==> config.mk <==
export PLATFORM = asap7
export DESIGN_NAME = simon_tone_sequencer_flat
export DESIGN_NICKNAME = d
export VERILOG_FILES = /design/src/rtl/simon_pkg.sv /design/src/rtl/simon_tone_sequencer_if.sv /design/src/rtl/simon_seq_mem.sv /design/src/rtl/simon_tone_sequencer.sv /design/src/flat_wrapper.sv
export SDC_FILE = /design/constraint.sdc
export NUM_CORES = 1
export LEC_CHECK = 0
export ABC_AREA = 1
export BUFFER_PORTS_ARGS = -buffer_cell BUFx2_ASAP7_75t_R
export CAP_MARGIN = 20
export CORE_MARGIN = 1
export CORE_UTILIZATION = 50
export CORNER = WC
export DETAILED_ROUTE_END_ITERATION = 12
export PLACE_DENSITY = 0.71
export SLEW_MARGIN = 20
export SYNTH_ARGS = -nofsm -noshare
export SYNTH_HDL_FRONTEND = slang
export SYNTH_SLANG_ARGS = --single-unit
export TNS_END_PERCENT = 100
==> constraint.sdc <==
# times in ps, capacitances in fF
create_clock -name clk -period 595 [get_ports clk]
set_input_delay 59.5 -clock clk [delete_from_list [all_inputs] [get_ports clk]]
set_output_delay 59.5 -clock clk [all_outputs]
set_load 10 [all_outputs]
==> src/rtl/simon_pkg.sv <==
// simon_pkg
// Types shared by the Simon tone sequencer, the sound controller and the
// game FSM.
//   color_t        : the four pad colours, encoded as the sound index
//   seq_state_t    : playback FSM states of the tone sequencer
//   color_to_sound : maps a colour onto the 4-bit sound_select code
package simon_pkg;

  typedef enum logic [1:0] {
    GREEN  = 2'd0,
    RED    = 2'd1,
    YELLOW = 2'd2,
    BLUE   = 2'd3
  } color_t;

  typedef enum logic [1:0] {
    IDLE = 2'd0,
    NOTE = 2'd1,
    GAP  = 2'd2
  } seq_state_t;

  // Colour sounds occupy the low four slots of the sound table.
  function automatic logic [3:0] color_to_sound(input color_t color);
    return {2'b00, color};
  endfunction

endpackage

==> src/rtl/simon_tone_sequencer_if.sv <==
// simon_tone_sequencer_if
// Bundles the game-control and sound-controller side signals of the tone
// sequencer.
//   master : game control (drives clear/append/start, observes status and
//            the sound outputs)
//   slave  : the tone sequencer itself
// Signals:
//   clear, append_valid, append_color, append_ready, start : control side
//   busy, done, seq_len, step_idx                          : status
//   sound_select, play                                     : to sound_controller
interface simon_tone_sequencer_if #(parameter int MAX_LEN = 32);
  import simon_pkg::*;

  localparam int LEN_W = $clog2(MAX_LEN + 1);
  localparam int IDX_W = (MAX_LEN > 1) ? $clog2(MAX_LEN) : 1;

  logic             clear;
  logic             append_valid;
  color_t           append_color;
  logic             append_ready;
  logic             start;
  logic             busy;
  logic             done;
  logic [LEN_W-1:0] seq_len;
  logic [IDX_W-1:0] step_idx;
  logic [3:0]       sound_select;
  logic             play;

  modport master (
    output clear, append_valid, append_color, start,
    input  append_ready, busy, done, seq_len, step_idx, sound_select, play
  );

  modport slave (
    input  clear, append_valid, append_color, start,
    output append_ready, busy, done, seq_len, step_idx, sound_select, play
  );

endinterface

==> src/rtl/simon_seq_mem.sv <==
// simon_seq_mem
// MAX_LEN x 2-bit colour store for the Simon sequence. One synchronous write
// port, one combinational read port. The array has no reset; entries at or
// above seq_len are never read for playback.
//   clk      : system clock
//   wr_en    : write strobe
//   wr_addr  : write index
//   wr_color : colour to store
//   rd_addr  : read index
//   rd_color : colour stored at rd_addr
module simon_seq_mem
  import simon_pkg::*;
#(
  parameter int MAX_LEN = 32,
  localparam int IDX_W = (MAX_LEN > 1) ? $clog2(MAX_LEN) : 1
) (
  input  logic             clk,
  input  logic             wr_en,
  input  logic [IDX_W-1:0] wr_addr,
  input  color_t           wr_color,
  input  logic [IDX_W-1:0] rd_addr,
  output color_t           rd_color
);

  color_t mem [MAX_LEN];

  always_ff @(posedge clk) begin
    if (wr_en) begin
      mem[wr_addr] <= wr_color;
    end
  end

  assign rd_color = mem[rd_addr];

endmodule

==> src/rtl/simon_tone_sequencer.sv <==
// simon_tone_sequencer
// Stores the Simon colour sequence and plays it back as NOTE_CYCLES of tone
// followed by GAP_CYCLES of silence per step.
//   clk   : system clock
//   reset : asynchronous, active-low reset
//   bus   : slave side of simon_tone_sequencer_if (control, status, and the
//           sound_select/play pair feeding sound_controller)
module simon_tone_sequencer
  import simon_pkg::*;
#(
  parameter int MAX_LEN     = 32,
  parameter int NOTE_CYCLES = 25_000_000,
  parameter int GAP_CYCLES  = 5_000_000
) (
  input  logic                    clk,
  input  logic                    reset,
  simon_tone_sequencer_if.slave   bus
);

  localparam int LEN_W   = $clog2(MAX_LEN + 1);
  localparam int IDX_W   = (MAX_LEN > 1) ? $clog2(MAX_LEN) : 1;
  localparam int MAX_CYC = (NOTE_CYCLES > GAP_CYCLES) ? NOTE_CYCLES : GAP_CYCLES;
  localparam int TMR_W   = (MAX_CYC > 1) ? $clog2(MAX_CYC) : 1;

  seq_state_t       state;
  logic [TMR_W-1:0] timer;
  logic [LEN_W-1:0] seq_len;
  logic [IDX_W-1:0] step_idx;
  logic             play;
  logic             done;
  logic [3:0]       sound_select;

  logic             idle;
  logic             append_fire;
  logic [LEN_W-1:0] next_count;
  logic [IDX_W-1:0] rd_addr;
  color_t           rd_color;
  color_t           first_color;

  assign idle             = (state == IDLE);
  assign bus.append_ready = idle && (seq_len < LEN_W'(MAX_LEN));
  assign append_fire      = bus.append_valid && bus.append_ready && !bus.clear;
  assign next_count       = LEN_W'(step_idx) + LEN_W'(1);

  // The read port looks one step ahead so the colour of the next note is
  // ready when the registered sound_select is loaded: step 0 from IDLE,
  // step_idx+1 from GAP.
  assign rd_addr = idle ? '0 : step_idx + IDX_W'(1);

  // On an empty sequence the first step is the one being appended this very
  // cycle, which is not in the array yet, so bypass it.
  assign first_color = (seq_len == '0) ? bus.append_color : rd_color;

  simon_seq_mem #(.MAX_LEN(MAX_LEN)) u_mem (
    .clk      (clk),
    .wr_en    (append_fire),
    .wr_addr  (seq_len[IDX_W-1:0]),
    .wr_color (bus.append_color),
    .rd_addr  (rd_addr),
    .rd_color (rd_color)
  );

  // Playback FSM with registered outputs. clear wins over append and start.
  always_ff @(posedge clk or negedge reset) begin
    if (!reset) begin
      state        <= IDLE;
      timer        <= '0;
      seq_len      <= '0;
      step_idx     <= '0;
      play         <= 1'b0;
      done         <= 1'b0;
      sound_select <= 4'd0;
    end else if (bus.clear) begin
      state        <= IDLE;
      timer        <= '0;
      seq_len      <= '0;
      step_idx     <= '0;
      play         <= 1'b0;
      done         <= 1'b0;
      sound_select <= 4'd0;
    end else begin
      done <= 1'b0;
      if (append_fire) begin
        seq_len <= seq_len + LEN_W'(1);
      end
      case (state)
        IDLE: begin
          if (bus.start) begin
            if ((seq_len != '0) || append_fire) begin
              state        <= NOTE;
              step_idx     <= '0;
              timer        <= TMR_W'(NOTE_CYCLES - 1);
              play         <= 1'b1;
              sound_select <= color_to_sound(first_color);
            end else begin
              done <= 1'b1;
            end
          end
        end
        NOTE: begin
          if (timer == '0) begin
            state        <= GAP;
            timer        <= TMR_W'(GAP_CYCLES - 1);
            play         <= 1'b0;
            sound_select <= 4'd0;
          end else begin
            timer <= timer - TMR_W'(1);
          end
        end
        GAP: begin
          if (timer == '0) begin
            if (next_count < seq_len) begin
              state        <= NOTE;
              step_idx     <= step_idx + IDX_W'(1);
              timer        <= TMR_W'(NOTE_CYCLES - 1);
              play         <= 1'b1;
              sound_select <= color_to_sound(rd_color);
            end else begin
              state <= IDLE;
              done  <= 1'b1;
            end
          end else begin
            timer <= timer - TMR_W'(1);
          end
        end
        default: state <= IDLE;
      endcase
    end
  end

  assign bus.busy         = !idle;
  assign bus.done         = done;
  assign bus.seq_len      = seq_len;
  assign bus.step_idx     = step_idx;
  assign bus.play         = play;
  assign bus.sound_select = sound_select;

endmodule

==> src/flat_wrapper.sv <==
// flat-port wrapper written by rule: the top's interface ports become plain ports
module simon_tone_sequencer_flat import simon_pkg::*;
#(
  parameter int MAX_LEN     = 32,
  parameter int NOTE_CYCLES = 25_000_000,
  parameter int GAP_CYCLES  = 5_000_000
)
  (clk, reset, bus_clear, bus_append_valid, bus_append_color, bus_start, bus_append_ready, bus_busy, bus_done, bus_seq_len, bus_step_idx, bus_sound_select, bus_play);
  simon_tone_sequencer_if #(.MAX_LEN(MAX_LEN)) bus_i ();
  input  logic clk;
  input  logic reset;
  input wire logic [$bits(bus_i.clear)-1:0] bus_clear;
  input wire logic [$bits(bus_i.append_valid)-1:0] bus_append_valid;
  input wire logic [$bits(bus_i.append_color)-1:0] bus_append_color;
  input wire logic [$bits(bus_i.start)-1:0] bus_start;
  output wire logic [$bits(bus_i.append_ready)-1:0] bus_append_ready;
  output wire logic [$bits(bus_i.busy)-1:0] bus_busy;
  output wire logic [$bits(bus_i.done)-1:0] bus_done;
  output wire logic [$bits(bus_i.seq_len)-1:0] bus_seq_len;
  output wire logic [$bits(bus_i.step_idx)-1:0] bus_step_idx;
  output wire logic [$bits(bus_i.sound_select)-1:0] bus_sound_select;
  output wire logic [$bits(bus_i.play)-1:0] bus_play;
  assign bus_i.clear = bus_clear;
  assign bus_i.append_valid = bus_append_valid;
  assign bus_i.append_color = bus_append_color;
  assign bus_i.start = bus_start;
  assign bus_append_ready = bus_i.append_ready;
  assign bus_busy = bus_i.busy;
  assign bus_done = bus_i.done;
  assign bus_seq_len = bus_i.seq_len;
  assign bus_step_idx = bus_i.step_idx;
  assign bus_sound_select = bus_i.sound_select;
  assign bus_play = bus_i.play;
  simon_tone_sequencer #(.MAX_LEN(MAX_LEN), .NOTE_CYCLES(NOTE_CYCLES), .GAP_CYCLES(GAP_CYCLES)) u_core (.clk(clk), .reset(reset), .bus(bus_i));
endmodule
==> qor.yml, run 1 <==
cts:
  cts_tree: "done"
  insertion_delay_ps: 103
  cts_max_path_buffers: 2
  cts_htree_levels: 3
  cts-root-buf: "BUFx4"
  clkSinkCount: 106
  cts_made_buffers: 9
  clkSlewWorstSetupHoldPaths_ps: 51
worst_setup_path:
  arrival_ps: 637
  reg2reg_from: "u_core.bus.step_idx[1]$_DFFE_PN0P_"
  cp-end-kind: "flip-flop"
  cp-startpoint: "u_core.bus.step_idx[1]$_DFFE_PN0P_"
  crit_fanout: 17
  critPathRequiredTime_ps: 661
  start_kind: "flip-flop"
  crit_type: "reg -> reg"
route:
  drt_wl_total_mm: 1.870
  top_layer: "M5"
  m2_length_um: 785
  remaining_drc_errors: 0
  drtAntennaViolNets: 0
  first_pass_iters: 4
  wl_m3_um: 905
  vias: 6736
  post_drt_wl_per_cell_um: 1.950
  drtIter0Drc: 101
  vias_per_cell: 7.024
  m4_length_um: 161
grt:
  first_global_vias: 6276
  track_usage: 0.09335
  grt_overflow: 0
  grt_max_degree: 33
  grt_first_pass_wirelength_mm: 3.040
synthesis:
  avgSynthCellArea_um2: 0.1257
  synth_xor_area_frac: 0.02799
  ys_ff_latch: 106
  yosys.area_share.adder: 0
  postSynthCellCount: 775
  yosysSeqAreaShare: 0.3551
  synth_area_um2: 97.39
  yosysWarnings: 1
  synth_comb_area_leader: "compound AO/OA/AOI/OAI gates"
  ys_types: 31
  synth_compound_area_frac: 0.2793
  synthSimpleGateAreaFrac: 0.2651
floorplanning:
  core_um2: 191.1
  die_y_um: 15.96
  die_x_um: 15.96
  rows: 51
  initial_core_util: 0.5096
  num_io_pins: 26
  die-area_um2: 254.6
sta:
  period_needed_ps: 570.6
  timing.final.crit_share: 0.9590
  setup-violations-final: 0
  tightest_slew_ps: 175.2
  whs_ps: 17.28
  finalHoldViolCount: 0
  finalMaxSlewViolations: 0
  slew_headroom: 0.4526
  clock-skew-final_ps: 10.86
  rsz0062_at_grt: "false"
  setup-tns-final_ps: 0
  fmax_mhz: 1753
cells_and_area:
  antenna_cells: 0
  final_cells: 959
  final_cell_mix: "119 x NAND2x1, 111 x OAI21x1, 88 x INVx1, 82 x NOR2x1, 64 x DFFHQNx1"
  fin_nets: 859
  final_common_cell: "NAND2x1"
  drive_gt1_frac: 0.1914
  syn_to_final_growth_pct: 9.371
placement:
  port_buffers: 23
  place_congestion: 0.5870
  dp_cells: 939
  dp_hpwl_mm: 1.380
status:
  status: "completed"
pwr:
  power.density_nw_per_um2: 6207
  power.total_uw: 661.2
  p_leak_uw: 1.185
  ir_drop_mv: 1.991
hold_path:
  holdCritPathClass: "in -> reg"
  hold_start: "bus_start"
flow_run:
  maxCapViolCount: 0
## cell families (layout without fill, tap and decap cells)
family                 after synthesis  count (layout)
AND/OR/NAND/NOR                    274             274
AO/OA/AOI/OAI                      247             247
buffers and inverters              129             169
flip-flops                         106             106
XOR/XNOR                            17              17
other                                2              44
## metal layers
layer | track usage | up-vias
M7 | 0 | -
M6 | 0 | 0
M5 | 0.01360 | 0
M4 | 0.02114 | 16
M3 | 0.1825 | 340
M2 | 0.2369 | 3758
M1 | - | 2622
## stage by stage
step	area, um2	util	setup WS, ps
finish	106.5	0.5574	24.41
CTS	106.4	0.5570	15.00
global placement	103.6	0.5422	39.37
detailed placement	103.6	0.5422	22.88
global route	106.5	0.5574	5.900
floorplan	99.26	-	1.709
## registers in the layout, indices dropped and copies added (netlist names)
register and count:
u_core.bus.done 1, u_core.bus.play 1, u_core.bus.seq_len 6, u_core.bus.sound_select 2, u_core.bus.step_idx 5, u_core.state 2
u_core.timer 25, u_core.u_mem.mem 64
## worst paths after layout
| check | to | slack [ps] | cells after the start |
|---|---|---|---|
| min | u_core.bus.done$_DFF_PN0_ | 17 | 4 |
| min in group asynchronous | u_core.timer[19]$_DFFE_PN0P_ | 18 | 3 |
| max | u_core.timer[14]$_DFFE_PN0P_ | 24 | 10 |
| min reg2reg | u_core.timer[8]$_DFFE_PN0P_ | 88 | 1 |
| max in group asynchronous | u_core.timer[8]$_DFFE_PN0P_ | 523 | 3 |
| max reg2reg | u_core.timer[14]$_DFFE_PN0P_ | 24 | 10 |
## final cells by class
type                            instances  area, um2
Fill cell                            1005      84.58
Sequential cell                       106      34.58
Inverter                               96      4.345
Multi-Input combinational cell        538      55.75
Clock buffer                           11      1.429
Clock inverter                          5      1.196
Tie cell                               44      1.925
Tap cell                              102      2.974
Timing Repair Buffer                   57      4.316
## cells in the mapped netlist, drive strengths merged
cell type,count,area [um2]
DFFASRHQN,42,15.92
AOI211,11,1.925
TIEHI,1,0.04374
XOR2,16,2.566
BUF,33,2.668
OR3,7,0.6124
OAI22,3,0.4374
NOR3,7,1.254
AOI21,21,2.449
AND2,15,1.312
DFFHQN,64,18.66
TIELO,1,0.04374
OAI21,111,12.95
AO21,59,5.161
NOR2,86,7.757
OR4,1,0.1021
OA21,42,4.287
NAND3,10,1.604
AND3,23,2.027
AND4,3,0.3062
XNOR2,1,0.1604
NAND2,122,10.85
INV,96,4.301
## power breakdown
part | switching (uW) | internal [uW] | total, uW
Clock | 61.5 | 41.7 | 103
Combinational | 230 | 120 | 351
Sequential | 19.9 | 187 | 207
Total | 312 | 348 | 661
## critical path: stages, from the launching register on
cell and delay, ps:
DFFASRHQNx1 128, NOR3x1 63, NAND3x1 53, INVx1 30, OAI21x1 25, AOI21x1 21
AOI21x1 43, NOR2x2 50, AOI21x1 42, INVx4 46, OAI21x1 29
## what timing repair did
item / CTS / global route
hold buffers: 3 / 0
resized for setup: 0 / 0
setup buffers: 0 / 1
endpoints found under the setup margin: 0 / 10
endpoints found under the hold margin: 21 / 0
(Power assumes the default switching activity.)
==> run 2: changes to the inputs <==
Settings changed: CORE_ASPECT_RATIO set to 0.7, CTS_CLUSTER_SIZE set to 25.
==> run 2 against run 1 <==
Sequential power about the same. Clock power fell by 9%. Flip-flop and latch count stayed put. First-iteration DRC count rose by 5.0%. Largest cell class unchanged.
==> qor.yml, run 2 (synthesized netlist as in run 1, its figures left out) <==
status:
  status: "completed"  # unchanged
hold_path:
  holdCritPathClass: "in -> async"  # was in -> reg
cts:
  cts_tree: "done"  # unchanged
  cts_made_buffers: 9  # unchanged
  cts_htree_levels: 3  # unchanged
  insertion_delay_ps: 100  # was 103 ps
  cts_max_path_buffers: 2  # unchanged
  clkSlewWorstSetupHoldPaths_ps: 44  # was 51 ps
  cts-root-buf: "BUFx4"  # unchanged
  cts_setup_buffers: 0  # unchanged
  clkSinkCount: 106  # unchanged
sta:
  tightest_slew_ps: 187.3  # was 175.2 ps
  clock-skew-final_ps: 7.932  # was 10.86 ps
  finalHoldViolCount: 0  # unchanged
  slew_headroom: 0.4147  # was 0.4526
  finalMaxSlewViolations: 0  # unchanged
  rsz0062_at_grt: "false"  # unchanged
  whs_ps: 6.917  # was 17.28 ps
  setup-tns-final_ps: 0  # unchanged
  timing.final.crit_share: 0.9653  # was 0.9590
  setup-violations-final: 0  # unchanged
  fmax_mhz: 1741  # was 1753 MHz
  period_needed_ps: 574.4  # was 570.6 ps
floorplanning:
  die_x_um: 18.68  # was 15.96 um
  rows: 42  # was 51
  die-area_um2: 255.5  # was 254.6 um2
  num_io_pins: 26  # unchanged
  core_um2: 188.6  # was 191.1 um2
  die_y_um: 13.68  # was 15.96 um
  initial_core_util: 0.5164  # was 0.5096
pwr:
  power.density_nw_per_um2: 6235  # was 6207 nW/um2
  power.total_uw: 658.4  # was 661.2 uW
  ir_drop_mv: 3.894  # was 1.991 mV
  p_leak_uw: 1.190  # was 1.185 uW
grt:
  m4_usage: 0.02357  # was 0.02114
  grt_overflow: 0  # unchanged
  use_m3: 0.1801  # was 0.1825
  grt-busiest-layer: "M2"  # unchanged
  grt_use_m2: 0.2706  # was 0.2369
  grt_max_degree: 33  # unchanged
  track_usage: 0.09996  # was 0.09335
  first_global_vias: 6079  # was 6276
  grt_first_pass_wirelength_mm: 3.173  # was 3.040 mm
route:
  vias: 7015  # was 6736
  vias_per_cell: 7.431  # was 7.024
  drtAntennaViolNets: 0  # unchanged
  post_drt_wl_per_cell_um: 2.146  # was 1.950 um
  m4_length_um: 242  # was 161 um
  m2_length_um: 854  # was 785 um
  drt_wl_total_mm: 2.026  # was 1.870 mm
  remaining_drc_errors: 0  # unchanged
  first_pass_iters: 4  # unchanged
  wl_m3_um: 900  # was 905 um
  drtIter0Drc: 106  # was 101
cells_and_area:
  drive_gt1_frac: 0.1942  # was 0.1914
  largest_reg_flops: 64  # unchanged
  fin_nets: 862  # was 859
  finish.instance_area_um2: 105.6  # was 106.5 um2
  top_regs: "u_core.u_mem.mem: 64 flops, u_core.timer: 25 flops, u_core.bus.seq_len: 6 flops"  # unchanged
  regMostFlops: "u_core.u_mem.mem"  # unchanged
  final_cell_mix: "119 x NAND2x1, 111 x OAI21x1, 88 x INVx1, 82 x NOR2x1, 64 x DFFHQNx1"  # unchanged
  syn_to_final_growth_pct: 8.413  # was 9.371%
  final_common_cell: "NAND2x1"  # unchanged
  antenna_cells: 0  # unchanged
worst_setup_path:
  crit_family: "simple AND/OR/NAND/NOR gates"  # unchanged
  cp_slowest_cell: "DFFASRHQNx1"  # unchanged
  cp.buffers_inverters: 2  # unchanged
  critPathRequiredTime_ps: 667  # was 661 ps
  max_stage_delay_ps: 121  # was 128 ps
  crit_fanout: 13  # was 17
  worstRegToRegCells: 10  # unchanged
  reg2reg_from: "u_core.state[1]$_DFFE_PN0P_"  # was u_core.bus.step_idx[1]$_DFFE_PN0P_
  crit_top_cell: "OAI21x1"  # was AOI21x1
  cp-end-kind: "flip-flop"  # unchanged
  worstPathCellList: "NAND2x2 -> INVx1 -> NOR2x1 -> BUFx3 -> AOI211x1 -> NOR2x1 -> OAI21x1 -> OAI21x1 -> OAI21x1 -> OAI21x1"  # was NOR3x1 -> NAND3x1 -> INVx1 -> OAI21x1 -> AOI21x1 -> AOI21x1 -> NOR2x2 -> AOI21x1 -> INVx4 -> OAI21x1
  crit_type: "reg -> reg"  # unchanged
  start_kind: "flip-flop"  # unchanged
  r2r_setup_slack_ps: 21  # was 24 ps
  r2r_end: "u_core.bus.sound_select[0]$_DFFE_PN0P_"  # was u_core.timer[14]$_DFFE_PN0P_
  arrival_ps: 647  # was 637 ps
flow_run:
  maxCapViolCount: 0  # unchanged
placement:
  dp_hpwl_mm: 1.544  # was 1.380 mm
  place_congestion: 0.5756  # was 0.5870
  post_dp_cell_area_um2: 103.3  # was 103.6 um2
  port_buffers: 23  # unchanged
[run 2: changes by cell type in the layout (fill, tap and decap cells not counted)]
cell,previous run,this run
BUFx6f,1,3
BUFx8,0,2
INVx3,0,2
INVx5,2,0
BUFx10,0,1
BUFx24,1,0
BUFx5,1,2
CKINVDCx5p33,1,0
CKINVDCx6p67,1,0
CKINVDCx8,1,0
INVx6,0,1
[run 2: repair_timing]
item	in CTS	in global routing
hold buffers	2	1
gates resized for setup	0	0
endpoints found under the hold margin	4	12
[run 2: cell type report]
class	instances	area, um2
clock buffer	13	1.545
clock inverter	3	0.2624
fill	942	83.02
inverter	96	4.345
multi-input combinational	538	55.75
sequential	106	34.58
tap	84	2.449
tie	44	1.925
timing repair buffer	60	4.724
[run 2: routing by layer]
layer,part of all wire,vias to the layer above
M1,-,2628
M2,0.42,3898
M3,0.44,459
M4,0.12,30
M5,0.014,0
M6,0,0
M7,0,-
[run 2: worst min-delay path: stages]
cell   delay (ps)
BUFx2          19
BUFx2          22
BUFx2          56
[run 2: through the flow]
stage	std cells	worst slack, ps	util
CTS	941	27.50	0.5579
global placement	923	38.58	0.5475
global route	944	0.7024	0.5598
finish	944	20.64	0.5598
detailed placement	923	34.04	0.5475
floorplan	817	1.709	-
[run 2: power by group]
group,total (uW),internal (uW),switching [uW]
sequential,206,187,18.8
combinational,358,121,236
clock,94.0,39.2,54.8
total,658,347,310
[run 2: worst max-delay path by stage]
stage,startpoint,end,slack [ps],cells past startpoint
after floorplan,u_core.bus.seq_len[3]$_DFFE_PN0P_,u_core.timer[21]$_DFFE_PN0P_,2,11
final,u_core.state[1]$_DFFE_PN0P_,u_core.bus.sound_select[0]$_DFFE_PN0P_,21,10
after global placement,u_core.state[1]$_DFFE_PN0P_,u_core.bus.sound_select[1]$_DFFE_PN0P_,39,10
after global routing,u_core.state[1]$_DFFE_PN0P_,u_core.bus.sound_select[0]$_DFFE_PN0P_,0.7,10
after detailed placement,u_core.state[1]$_DFFE_PN0P_,u_core.bus.sound_select[0]$_DFFE_PN0P_,34,10
after CTS,u_core.state[1]$_DFFE_PN0P_,u_core.bus.sound_select[0]$_DFFE_PN0P_,27,10
==> run 3: changes to the inputs <==
Settings changed: MAX_ROUTING_LAYER set to M5.
==> run 3 against run 2 <==
Sequential power is essentially flat. Register-to-register slack about the same. Die area stayed put. Clock power is 6.6% lower. Power down 0.88%. Combinational power is essentially flat. Routed wire length rose by 1.5%. Via count decreased by 1.9%. Worst hold slack better by 6.2 ps.
==> qor.yml, run 3 (synthesized netlist as in run 1, its figures left out) <==
sta:
  timing.final.crit_share: 0.9655  # was 0.9653
  setup-violations-final: 0  # unchanged
  finalHoldViolCount: 0  # unchanged
  setup-tns-final_ps: 0  # unchanged
  period_needed_ps: 574.4  # about the same
  slew_headroom: 0.4345  # was 0.4147
  finalMaxSlewViolations: 0  # unchanged
  fmax_mhz: 1741  # about the same
  tightest_slew_ps: 180.9  # was 187.3 ps
  clock-skew-final_ps: 8.635  # was 7.932 ps
  setup_ws_ps: 20.56  # was 20.64 ps
  rsz0062_at_grt: "false"  # unchanged
placement:
  dp_cells: 923  # unchanged
  port_buffers: 23  # unchanged
  dp_hpwl_mm: 1.564  # was 1.544 mm
  dp_slack_ps: 33.65  # was 34.04 ps
  place_congestion: 0.6560  # was 0.5756
floorplanning:
  num_io_pins: 26  # unchanged
  die_y_um: 13.68  # unchanged
  core_um2: 188.6  # unchanged
  die_x_um: 18.68  # unchanged
  die-area_um2: 255.5  # unchanged
  initial_core_util: 0.5164  # unchanged
  rows: 42  # unchanged
cts:
  insertion_delay_ps: 101  # was 100 ps
  cts_htree_levels: 3  # unchanged
  cts_made_buffers: 9  # unchanged
  cts_tree: "done"  # unchanged
  cts-root-buf: "BUFx4"  # unchanged
  cts_max_path_buffers: 2  # unchanged
  cts_resized: 0  # unchanged
  clkSlewWorstSetupHoldPaths_ps: 48  # was 44 ps
  clkSinkCount: 106  # unchanged
worst_setup_path:
  cp-startpoint: "u_core.state[1]$_DFFE_PN0P_"  # unchanged
  max_stage_delay_ps: 122  # was 121 ps
  crit_top_cell: "OAI21x1"  # unchanged
  reg2reg_from: "u_core.state[1]$_DFFE_PN0P_"  # unchanged
  worstPathCellList: "NAND2x2 -> INVx1 -> NOR2x1 -> BUFx3 -> AOI211x1 -> NOR2x1 -> OAI21x1 -> OAI21x1 -> OAI21x1 -> OAI21x1"  # unchanged
  crit_fanout: 13  # unchanged
  crit_family: "simple AND/OR/NAND/NOR gates"  # unchanged
  arrival_ps: 646  # was 647 ps
  critPathRequiredTime_ps: 667  # about the same
  cp-end-kind: "flip-flop"  # unchanged
  cp.buffers_inverters: 2  # unchanged
  cp_slowest_cell: "DFFASRHQNx1"  # unchanged
  start_kind: "flip-flop"  # unchanged
  crit_type: "reg -> reg"  # unchanged
pwr:
  power.density_nw_per_um2: 6181  # was 6235 nW/um2
  ir_drop_mv: 4.056  # was 3.894 mV
  p_leak_uw: 1.189  # was 1.190 uW
cells_and_area:
  final_common_cell: "NAND2x1"  # unchanged
  antenna_cells: 0  # unchanged
  multiInputGateArea_um2: 55.75  # unchanged
  final_cells: 945  # was 944
  top_regs: "u_core.u_mem.mem: 64 flops, u_core.timer: 25 flops, u_core.bus.seq_len: 6 flops"  # unchanged
  final_cell_mix: "119 x NAND2x1, 111 x OAI21x1, 89 x INVx1, 82 x NOR2x1, 64 x DFFHQNx1"  # was 119 x NAND2x1, 111 x OAI21x1, 88 x INVx1, 82 x NOR2x1, 64 x DFFHQNx1
  fin_nets: 863  # was 862
  syn_to_final_growth_pct: 8.399  # was 8.413%
  largest_reg_flops: 64  # unchanged
  drive_gt1_frac: 0.1940  # was 0.1942
  regArea_um2: 34.58  # unchanged
  fill_cells: 963  # was 942
  regMostFlops: "u_core.u_mem.mem"  # unchanged
grt:
  grt_first_pass_wirelength_mm: 3.255  # was 3.173 mm
  track_usage: 0.1334  # was 0.09996
  grt_overflow: 0  # unchanged
  first_global_vias: 6224  # was 6079
  grt_max_degree: 33  # unchanged
route:
  first_pass_iters: 4  # unchanged
  remaining_drc_errors: 0  # unchanged
  post_drt_wl_per_cell_um: 2.176  # was 2.146 um
  drtIter0Drc: 166  # was 106
  vias_per_cell: 7.285  # was 7.431
  vias: 6884  # was 7015
  drt_wl_total_mm: 2.056  # was 2.026 mm
  drtAntennaViolNets: 0  # unchanged
flow_run:
  maxCapViolCount: 0  # unchanged
status:
  status: "completed"  # unchanged
hold_path:
  holdCritPathClass: "in -> async"  # unchanged
[run 3: cell types whose count changed in the layout (fill, tap and decap cells not counted), sizes merged]
cell  previous run  this run
INV             99       100
[run 3: stage by stage]
stage | cell area, um2 | util | hold WS, ps | total power (uW)
finish | 105.6 | 0.5598 | 13.12 | 652.6
global route | 105.6 | 0.5598 | 7.156 | 676.3
CTS | 105.0 | 0.5568 | 13.83 | 650.9
detailed placement | 103.3 | 0.5475 | 93.37 | 567.3
global placement | 103.3 | 0.5475 | 90.34 | 562.9
floorplan | 99.26 | - | 31.25 | 520.8
[run 3: power by group]
group	total (uW)	internal [uW]	switching, uW
Clock	87.8	32.2	55.5
Sequential	207	187	19.3
Combinational	358	121	236
Total	653	340	311
[run 3: what timing repair did]
action / CTS / global route
endpoints found under the hold margin: 4 / 3
setup buffers: 0 / 0
hold buffers: 2 / 2
[run 3: per-layer routing]
| layer | global-route usage | vias up | wire length (um) | part of all wire |
|---|---|---|---|---|
| M2 | 0.2721 | 3811 | 880 | 0.43 |
| M4 | 0.02604 | 25 | 228 | 0.11 |
| M6 | - | 0 | 0 | 0 |
| M3 | 0.1857 | 418 | 921 | 0.45 |
| M1 | - | 2630 | - | - |
| M5 | 0.01675 | 0 | 26 | 0.013 |
| M7 | - | - | 0 | 0 |
[run 3: worst paths after layout]
kind	cells after the start	slack, ps	end
max	10	21	u_core.bus.sound_select[0]$_DFFE_PN0P_
min	4	13	u_core.bus.step_idx[2]$_DFFE_PN0P_
max reg2reg	10	21	u_core.bus.sound_select[0]$_DFFE_PN0P_
min reg2reg	1	94	u_core.timer[15]$_DFFE_PN0P_
max in group asynchronous	6	459	u_core.state[1]$_DFFE_PN0P_
min in group clk	4	16	u_core.bus.done$_DFF_PN0_
[run 3: final cells by class]
cell class                      instances  share of cell area
Multi-Input combinational cell        538              0.5281
Timing Repair Buffer                   61             0.04654
Sequential cell                       106              0.3276
Clock buffer                           12             0.01201
Tie cell                               44             0.01823
Inverter                               96             0.04115
Tap cell                               84             0.02320
Clock inverter                          4            0.003176
[run 3: tightest hold or removal path: stages]
cell and delay (ps):
BUFx2 19, BUFx2 22, BUFx2 22, BUFx2 36
